**src/rtl/line_clear_engine.sv**
```systemverilog
// Scans the playfield bottom-up, removes each full row by shifting everything above it down one, and zero-fills row 0.
// Reports the count of removed rows. Grid reads are combinational, and each grid access takes one cycle.
module line_clear_engine #(
    parameter int COLS = 10,
    parameter int ROWS = 20,
    parameter int X_W  = 4,
    parameter int Y_W  = 5
) (
    input  logic           clk,
    input  logic           rst,
    input  logic           start,
    output logic           busy,
    output logic           done,
    output logic [Y_W-1:0] lines_cleared,
    output logic [X_W-1:0] grid_x,
    output logic [Y_W-1:0] grid_y,
    output logic           grid_rd_en,
    output logic           grid_wr_en,
    output logic           grid_wr_data,
    input  logic           grid_rd_data
);

    typedef enum logic [2:0] {IDLE, SCAN, SHIFT_RD, SHIFT_WR, CLR_TOP, DONE} state_t;

    localparam logic [X_W-1:0] C_LAST = X_W'(COLS - 1);
    localparam logic [Y_W-1:0] Y_LAST = Y_W'(ROWS - 1);
    localparam logic [Y_W-1:0] Y_MAX  = Y_W'(ROWS);

    state_t         state, state_n;
    logic [Y_W-1:0] r, r_n, d, d_n, lc, lc_n;
    logic [X_W-1:0] c, c_n;
    logic           tmp, tmp_n;

    assign lines_cleared = lc;

    always_ff @(posedge clk) begin
        if (rst) begin
            state <= IDLE;
            r     <= '0;
            d     <= '0;
            c     <= '0;
            lc    <= '0;
            tmp   <= 1'b0;
        end else begin
            state <= state_n;
            r     <= r_n;
            d     <= d_n;
            c     <= c_n;
            lc    <= lc_n;
            tmp   <= tmp_n;
        end
    end

    always_comb begin
        state_n      = state;
        r_n          = r;
        d_n          = d;
        c_n          = c;
        lc_n         = lc;
        tmp_n        = tmp;
        busy         = (state != IDLE);
        done         = 1'b0;
        grid_x       = '0;
        grid_y       = '0;
        grid_rd_en   = 1'b0;
        grid_wr_en   = 1'b0;
        grid_wr_data = 1'b0;
        case (state)
            IDLE: begin
                if (start) begin
                    lc_n    = '0;
                    r_n     = Y_LAST;
                    c_n     = '0;
                    state_n = SCAN;
                end
            end
            SCAN: begin
                grid_rd_en = 1'b1;
                grid_x     = c;
                grid_y     = r;
                if (!grid_rd_data) begin
                    if (r == '0) begin
                        state_n = DONE;
                    end else begin
                        r_n = r - Y_W'(1);
                        c_n = '0;
                    end
                end else if (c != C_LAST) begin
                    c_n = c + X_W'(1);
                end else begin
                    if (lc != Y_MAX)
                        lc_n = lc + Y_W'(1);
                    c_n     = '0;
                    d_n     = r;
                    state_n = (r != '0) ? SHIFT_RD : CLR_TOP;
                end
            end
            SHIFT_RD: begin
                grid_rd_en = 1'b1;
                grid_x     = c;
                grid_y     = d - Y_W'(1);
                tmp_n      = grid_rd_data;
                state_n    = SHIFT_WR;
            end
            SHIFT_WR: begin
                grid_wr_en   = 1'b1;
                grid_x       = c;
                grid_y       = d;
                grid_wr_data = tmp;
                if (c != C_LAST) begin
                    c_n     = c + X_W'(1);
                    state_n = SHIFT_RD;
                end else begin
                    c_n = '0;
                    if (d > Y_W'(1)) begin
                        d_n     = d - Y_W'(1);
                        state_n = SHIFT_RD;
                    end else begin
                        state_n = CLR_TOP;
                    end
                end
            end
            CLR_TOP: begin
                // r is left alone so the row that just received the shifted data is rescanned
                grid_wr_en = 1'b1;
                grid_x     = c;
                grid_y     = '0;
                if (c != C_LAST) begin
                    c_n = c + X_W'(1);
                end else begin
                    c_n     = '0;
                    state_n = SCAN;
                end
            end
            DONE: begin
                done    = 1'b1;
                state_n = IDLE;
            end
            default: state_n = IDLE;
        endcase
    end

endmodule

```
**config.mk**
```make
export PLATFORM = ihp-sg13g2
export DESIGN_NAME = line_clear_engine
export DESIGN_NICKNAME = d
export VERILOG_FILES = /design/src/rtl/line_clear_engine.sv
export SDC_FILE = /design/constraint.sdc
export NUM_CORES = 1
export LEC_CHECK = 0
export BUFFER_PORTS_ARGS = -buffer_cell sg13g2_buf_2
export CORE_MARGIN = 20
export CORE_UTILIZATION = 46
export DETAILED_ROUTE_END_ITERATION = 10
export GPL_ROUTABILITY_DRIVEN = 0
export HOLD_SLACK_MARGIN = 0.15
export PLACE_DENSITY_LB_ADDON = 0.25
export SLEW_MARGIN = 10
export SYNTH_ARGS = -nofsm -noshare
export SYNTH_HDL_FRONTEND = slang
export SYNTH_SLANG_ARGS = --single-unit
export TNS_END_PERCENT = 30
```
**constraint.sdc**
```tcl
create_clock -name clk -period 1.6 [get_ports clk]
set_input_delay 0.16 -clock clk [delete_from_list [all_inputs] [get_ports clk]]
set_output_delay 0.16 -clock clk [all_outputs]
set_load 0.1 [all_outputs]
```
After elaboration in Yosys (flattened, before gate mapping) --
Cells that the tools add are included.
Storage, ports and cells: output and inout port bits 19, logic and storage cells 79, bits of input ports 4, flip-flop bits (word level) 23
Operators by class: multiplexer cells 34, add/subtract/negate cells 4, reduce and logical (&&, ||, !) cells 15, eq/ne operators 19, order comparisons 1
Operators by type and width (number):
- $mux 5 | 11
- $pmux 5 s2 | 3
- $mux 3 | 8
- $mux 4 | 5
- $ne 2x2->1 const B | 9
- $pmux 3 s5 | 1
- $pmux 5 s3 | 1
- $pmux 4 s3 | 1
- $reduce_and 5->1 | 2
- $sub 5x1->5 const B | 2
- $ne 3x3->1 const B | 3
- $reduce_and 4->1 | 2
- $eq 3x2->1 const B | 2
- $eq 3x3->1 const B | 2
- $reduce_bool 3->1 | 2
- $add 5x1->5 const B | 1
- $gt 5x1->1 const B | 1
- $logic_not 5->1 | 1
- $ne 5x5->1 const B | 1
- $reduce_bool 5->1 | 1
- $add 4x1->4 const B | 1
- $mux 1 | 4
- $ne 4x4->1 const B | 1
- $reduce_bool 2->1 | 2
- other kinds (5) | 6

Depth between registers and ports, before layout --
Gate-level depths: netlist of the first run.
word-level depth 5, mapped depth 7, gate-level depth less buffers 5

Least setup slack after synthesis of the first run --
Ideal clock, no wire load.
path kind register to output, start register d[1], end output grid_y[4], data required time 1.440 ns, arrival 1.416 ns, slack 0.024 ns, path buffers 0, stages on the path, launching flop included 6, path through dfrbpq_1 -> nor3_1 -> and2_1 -> and2_1 -> xnor2_1 -> o21ai_1
Between the ends: cells in the longest elaborated chain, start to end 2
Ends and longest elaborated chain:
- start, declared | line 30 | logic [Y_W-1:0] r, r_n, d, d_n, lc, lc_n;
- start signal, assigned | line 47 | d <= d_n;
- $sub 5x1->5 | line 101 | grid_y = d - Y_W'(1);
- $pmux 5 s3 | line 68 | case (state)
- end, declared | line 16 | output logic [Y_W-1:0] grid_y,
No other way between the ends.

Worst setup path after layout of the first run --
start register d[1], end output grid_y[3]
The elaborated chain is that of the path after synthesis.

==> results by group, run 1 <==
Outcome
  – Result of the run: finished, final reports clean

Worst setup path
  – Crit. End Element: output pin
  – WP buf/inv: 1
  – Delay of the slowest critical-path stage: ~0.24 ns
  – Startpoint of the worst setup timing path: d[1]
  – Setup slack of the worst register-to-register path: around 0.36 ns
  – Reg2Reg Launch Point: state[0]
  – Crit path top cell by count: and2_1
  – Endpoint arrival time on the critical path: about 1.3 ns
  – Class of the most critical setup path: flop to output pin
  – Worst Path Max Fanout: 7
  – Slowest cell on crit path: dfrbpq_1
  – Sort of element at the start of the critical path: flop
  – Worst-path cell chain: nor3_1 > and2_1 > and2_1 > o21ai_1 > a21oi_1 > buf_2
  – Cell family with the largest share of critical-path delay: simple AND/OR/NAND/NOR gates
  – Required time reported for the critical path endpoint: ~1.4 ns

CTS
  – Skew-Pair Late Insertion Delay: about 0.19 ns
  – Master cell of the clock root buffer: buf_4
  – TritonCTS clock tree: built
  – Number of H-tree levels: 2
  – Clock transition at path regs: 0.05 ns
  – TritonCTS Buffers: 5
  – CTS Buffer Depth: 2
  – Count of clock tree sinks: 23

Synthesis
  – Predominant post-synthesis flop cell: dfrbpq_1
  – Largest cells by area after synthesis: dfrbpq_1 37%, o21ai_1 6.2%, a21oi_1 5.9%, nor2_1 5.4%, nand2_1 4.5%
  – Syn avg cell area: ~13 µm²
  – Portion of synthesized cell area occupied by the leading cell type: 36.5%
  – FF+latch count, synth: 23
  – Post-synthesis cell type count: 34
  – Number of instances in the synthesized netlist: 229
  – Count of synthesis-stage warnings from yosys: 1
  – Cell type with the highest aggregate area in the netlist: dfrbpq_1
  – Fraction of the yosys area taken by sequential cells: 36.5%
  – List of most frequent post-synthesis cells: 23 x dfrbpq_1, 23 x nor2_1, 21 x o21ai_1, 20 x a21oi_1, 19 x nand2_1
  – Summed instance area of the synthesized netlist: 0.00308 mm²

Final layout
  – Number of nets in the layout: roughly 290
  – Count of inserted antenna diode cells: 0
  – Filler Cells Inserted: 382
  – Proportion of layout cells with a drive suffix above 1: between 10% and 20%
  – Post-route design area: around 0.0035 mm²
  – Post-layout instance count excluding filler cells: 283
  – Post-synthesis to final-layout area growth: 14.0%

STA
  – Final Hold Vio Count: 0
  – Worst-margin pin slew: about 0.33 ns
  – Final WS setup: approximately 0.16 ns
  – Final max-slew violation count: 0
  – Pins over their fanout limit: 0
  – Slew HR: 86.8%
  – Final setup violation count: 0
  – Final setup TNS: 0 ns
  – Minimum clock period: ~1.4 ns
  – Min Hold Slack: between 0.2 and 0.25 ns
  – Final clock period utilization by the worst path: around nine tenths
  – Achievable clock frequency: 694 MHz
  – Setup skew after layout: roughly 0.0036 ns
  – RSZ-0062 raised after global routing: no

Place
  – Area after detailed placement: around 0.0034 mm²
  – Placed Instances: ~280
  – Placement Setup Slack: between 0.3 and 0.4 ns
  – Final HPWL from detailed placement: 4650 µm
  – # port buffers: 22

Flow run
  – Number of maximum-capacitance constraint violations: 0

Global routing
  – Largest net degree at the start of global routing: 9
  – Number of antenna violations at the first check in global routing: 0
  – First-pass GRT wire length: 9530 µm
  – Total global routing track utilization: under 10%
  – Number of global-route vias before repair: 1696
  – GR Overflow Total: 0

Die
  – Total die area: 0.0149 mm²
  – Number of primary I/O pins: 23
  – Height of the die: 122 µm
  – Number of well taps: 0
  – Core area: slightly above 0.006 mm²
  – Number of cell rows: 20
  – Die boundary width: 122 µm
  – Starting Density: about half

Routing
  – Post-DR vias/cell: between 6 and 7
  – Drt drc: 0
  – Mean routed wirelength per cell: 20.8 µm
  – Vias: 1734
  – Pre-antenna DRT Iters: 4
  – Post-route ant nets: 0
  – Number of DRC markers in iteration 0: between 70 and 80
  – DRT Wirelength: around 5900 µm

Pwr
  – Cell leakage power: around 170 nW
  – Worst vdd rail ir drop: slightly below 5 mV
  – Power density cells: approximately 410 mW/mm²

Worst hold path
  – Worst min-delay path class: primary input to flop
  – Hold path startpoint: grid_rd_data
[routing by layer]
metal   vias to the layer above  track usage (%)  wire [µm]
Metal1                      911                -          -
Metal2                      776             13.3       2950
Metal3                       47             9.63       2750
Metal4                        0                0        172
Metal5                        -                0          0
[power breakdown]
| group | internal, mW | switching [mW] | total, mW |
|---|---|---|---|
| clock | 0.117 | 0.130 | 0.247 |
| combinational | 0.108 | 0.256 | 0.365 |
| sequential | 0.809 | 0.0254 | 0.835 |
| total | 1.03 | 0.411 | 1.45 |
[worst paths after layout]
path | to | depth (start not counted)
hold / removal | tmp | 3
setup reg to reg | r[1] | 6
hold reg to reg | tmp | 2
setup / recovery | grid_y[3] | 6
[layout by cell type (no fill, tap or decap), drive strengths merged]
cell,Yosys,final
nor4,6,6
buf,10,40
dfrbpq,23,23
a21o,4,4
nand2b,9,9
nand4,5,5
nor2b,7,7
nand2,22,22
xnor2,3,3
a221oi,3,3
mux2,4,4
and3,1,1
nand3b,1,1
a22oi,8,8
tiehi,1,23
nor3,10,10
o21ai,21,21
a21oi,20,20
dlygate4sd3,0,1
or3,2,2
and4,1,1
nor2,25,25
or2,3,3
nand3,13,13
or4,2,2
and2,12,12
inv,11,12
xor2,2,2
[area by class of cell]
| class | count | area (µm²) | share of cell area (%) |
|---|---|---|---|
| multi-input cells | 184 | 1770 | 50.5 |
| repair buffers | 36 | 310 | 8.82 |
| inverters | 11 | 59.9 | 1.70 |
| flip-flops and latches | 23 | 1130 | 32.0 |
| clock buffers | 5 | 72.6 | 2.06 |
| tie cells | 23 | 167 | 4.75 |
| clock inverters | 1 | 5.44 | 0.155 |
[registers in the layout (all words and copies together), names as in the netlist]
signal	cells
state	3
lines_cleared	5
tmp	1
r	5
c	4
d	5
[tightest hold or removal path, cell delays in order]
cell	delay, ns
buf_2	0.10
nand3_1	0.05
a21oi_1	0.05
[cell families (layout without fill, tap and decap cells)]
logic type / Yosys count / after routing / synth area share, %
other cells: 1 / 23 / 0.235
mux: 4 / 4 / 2.35
flops: 23 / 23 / 36.5
simple gates: 119 / 119 / 34.9
xor+xnor: 5 / 5 / 2.35
compound gates: 56 / 56 / 17.9
buf+inv: 21 / 53 / 5.71
[stage by stage]
stage,power (mW),util [%]
detailed placement,1.21,55.5
global route,1.50,57.0
floorplan,1.14,-
global placement,1.20,55.5
finish,1.45,57.0
CTS,1.45,57.0
[what timing repair did]
item,CTS,global route
setup buffers,0,0
hold endpoints to repair,1,0
hold buffers,1,0
resized for setup,0,0
(Power assumes the default switching activity.)
==> run 2: changes to the inputs <==
- CORE_UTILIZATION: 46 -> 25
- clock period: 1.6 -> 1.71 ns (I/O delays scaled with it)
==> results by group, run 2 (synthesized netlist as in run 1, its figures left out) <==
Outcome
  – Result of the run: finished, final reports clean (unchanged)

Place
  – Final HPWL from detailed placement: 5150 µm (was 4650 µm)
  – Area after detailed placement: 0.00342 mm² (unchanged)
  – Placed Instances: 276 (unchanged)
  – # port buffers: 22 (unchanged)

Routing
  – Mean routed wirelength per cell: 23.0 µm (was 20.8 µm)
  – Drt drc: 0 (unchanged)
  – Post-route ant nets: 0 (unchanged)
  – Metal3 Routed Length: 3120 µm (was 2750 µm)
  – Pre-antenna DRT Iters: 4 (unchanged)
  – Post-DR vias/cell: 6.03 (was 6.13)
  – Vias: 1707 (was 1734)
  – DRT Wirelength: 6500 µm (was 5880 µm)
  – WL Metal2: 3330 µm (was 2950 µm)
  – Metal4 wirelength from detailed routing: 53 µm (was 172 µm)
  – Number of DRC markers in iteration 0: 49 (was 77)

Pwr
  – Cell leakage power: 520 nW (was 174 nW)
  – Power density cells: 388 mW/mm² (was 411 mW/mm²)
  – Worst vdd rail ir drop: 2.77 mV (was 4.82 mV)

STA
  – Setup skew after layout: 0.00477 ns (was 0.00363 ns)
  – Final clock period utilization by the worst path: around 90%
  – Final Hold Vio Count: 0 (unchanged)
  – Achievable clock frequency: 664 MHz
  – Slew HR: 85.8% (was 86.8%)
  – Minimum clock period: 1.51 ns
  – Worst-margin pin slew: 0.356 ns (was 0.332 ns)
  – Pins over their fanout limit: 0 (unchanged)
  – RSZ-0062 raised after global routing: no (unchanged)
  – Final setup violation count: 0 (unchanged)
  – Min Hold Slack: 0.236 ns (was 0.212 ns)
  – Final setup TNS: 0 ns (unchanged)
  – Final max-slew violation count: 0 (unchanged)

Global routing
  – Number of antenna violations at the first check in global routing: 0 (unchanged)
  – Number of global-route vias before repair: 1771 (was 1696)
  – Largest net degree at the start of global routing: 9 (unchanged)
  – Total global routing track utilization: 3.96% (was 5.63%)
  – First-pass GRT wire length: 10400 µm (was 9530 µm)
  – GR Overflow Total: 0 (unchanged)

Final layout
  – Proportion of layout cells with a drive suffix above 1: 12.7% (unchanged)
  – Post-route design area: 0.00352 mm² (unchanged)
  – Post-layout instance count excluding filler cells: 283 (unchanged)
  – Combined area of the multi-input logic cells: 0.00177 mm² (unchanged)
  – Area taken by flip-flops and latches: 0.00113 mm² (unchanged)
  – Post-synthesis to final-layout area growth: 14.0% (unchanged)
  – Filler Cells Inserted: 822 (was 382)
  – Highest-count cells in the layout ignoring fill and taps: 23 x nor2_1, 23 x dfrbpq_1, 23 x tiehi (unchanged)
  – Count of inserted antenna diode cells: 0 (unchanged)
  – Number of nets in the layout: 288 (unchanged)

CTS
  – TritonCTS Buffers: 5 (unchanged)
  – Count of clock tree sinks: 23 (unchanged)
  – Number of H-tree levels: 2 (unchanged)
  – CTS Buffer Depth: 2 (unchanged)
  – TritonCTS clock tree: built (unchanged)
  – Skew-Pair Late Insertion Delay: 0.19 ns (about the same)
  – Clock transition at path regs: 0.05 ns (about the same)
  – Master cell of the clock root buffer: buf_4 (unchanged)
  – Number of hold buffers added after CTS: 1 (unchanged)
  – Number of gates resized after cts: 0 (unchanged)
  – Postcts setup bufs: 0 (unchanged)

Die
  – Core area: 0.0117 mm² (was 0.00617 mm²)
  – Number of primary I/O pins: 23 (unchanged)
  – Number of cell rows: 28 (was 20)
  – Number of well taps: 0 (unchanged)
  – Die boundary width: 151 µm (was 122 µm)
  – Starting Density: 26.3% (was 50.0%)
  – Height of the die: 151 µm (was 122 µm)
  – Total die area: 0.0228 mm² (was 0.0149 mm²)

Worst setup path
  – Sort of element at the start of the critical path: flop (unchanged)
  – Class of the most critical setup path: flop to output pin (unchanged)
  – Endpoint arrival time on the critical path: 1.34 ns (was 1.28 ns)
  – Required time reported for the critical path endpoint: 1.54 ns (was 1.44 ns)
  – Crit. End Element: output pin (unchanged)
  – Worst Path Max Fanout: 7 (unchanged)

Worst hold path
  – Worst min-delay path class: primary input to flop (unchanged)

Flow run
  – Number of maximum-capacitance constraint violations: 0 (unchanged)
-- run 2: path summary, 6_finish.rpt --
path | slack (ns) | cells after the start | endpoint | from
worst max-delay path | 0.20 | 6 | grid_y[4] | d[1]
worst min-delay path | 0.24 | 3 | tmp | grid_rd_data
worst max register to register | 0.42 | 6 | state[2] | state[0]
worst min register to register | 0.33 | 2 | tmp | tmp
-- run 2: metal layers --
metal,share of wire (%),up-vias,global-route usage (%)
Metal5,0,-,0
Metal4,0.82,0,0
Metal3,48,18,7.12
Metal1,-,907,-
Metal2,51,782,8.87
-- run 2: cell type report --
cell class                      instances  area share [%]
Multi-Input combinational cell        184            50.5
Sequential cell                        23            32.0
Timing Repair Buffer                   36            8.82
Tie cell                               23            4.75
Clock buffer                            5            2.06
Inverter                               11            1.70
Clock inverter                          1           0.155
-- run 2: stage by stage --
| stage | utilization (%) | setup slack (ns) | power, mW |
|---|---|---|---|
| 3_5_place_dp | 29.2 | 0.401 | 1.13 |
| 5_1_grt | 30.0 | 0.101 | 1.43 |
| 3_3_place_gp | 29.2 | 0.398 | 1.13 |
| 4_1_cts | 30.0 | 0.170 | 1.38 |
| 2_1_floorplan | - | 0.123 | 1.07 |
| 6_report | 30.0 | 0.203 | 1.36 |
-- run 2: power by group --
| group | internal (mW) | switching [mW] |
|---|---|---|
| logic | 0.101 | 0.244 |
| registers | 0.757 | 0.0241 |
| clock network | 0.110 | 0.126 |
| total | 0.968 | 0.394 |
-- run 2: critical path, cell delays in order (launching register included) --
cell and delay (ns):
dfrbpq_1 0.25, nor3_1 0.20, and2_1 0.15, and2_1 0.11, xnor2_1 0.09, o21ai_1 0.11, buf_2 0.24
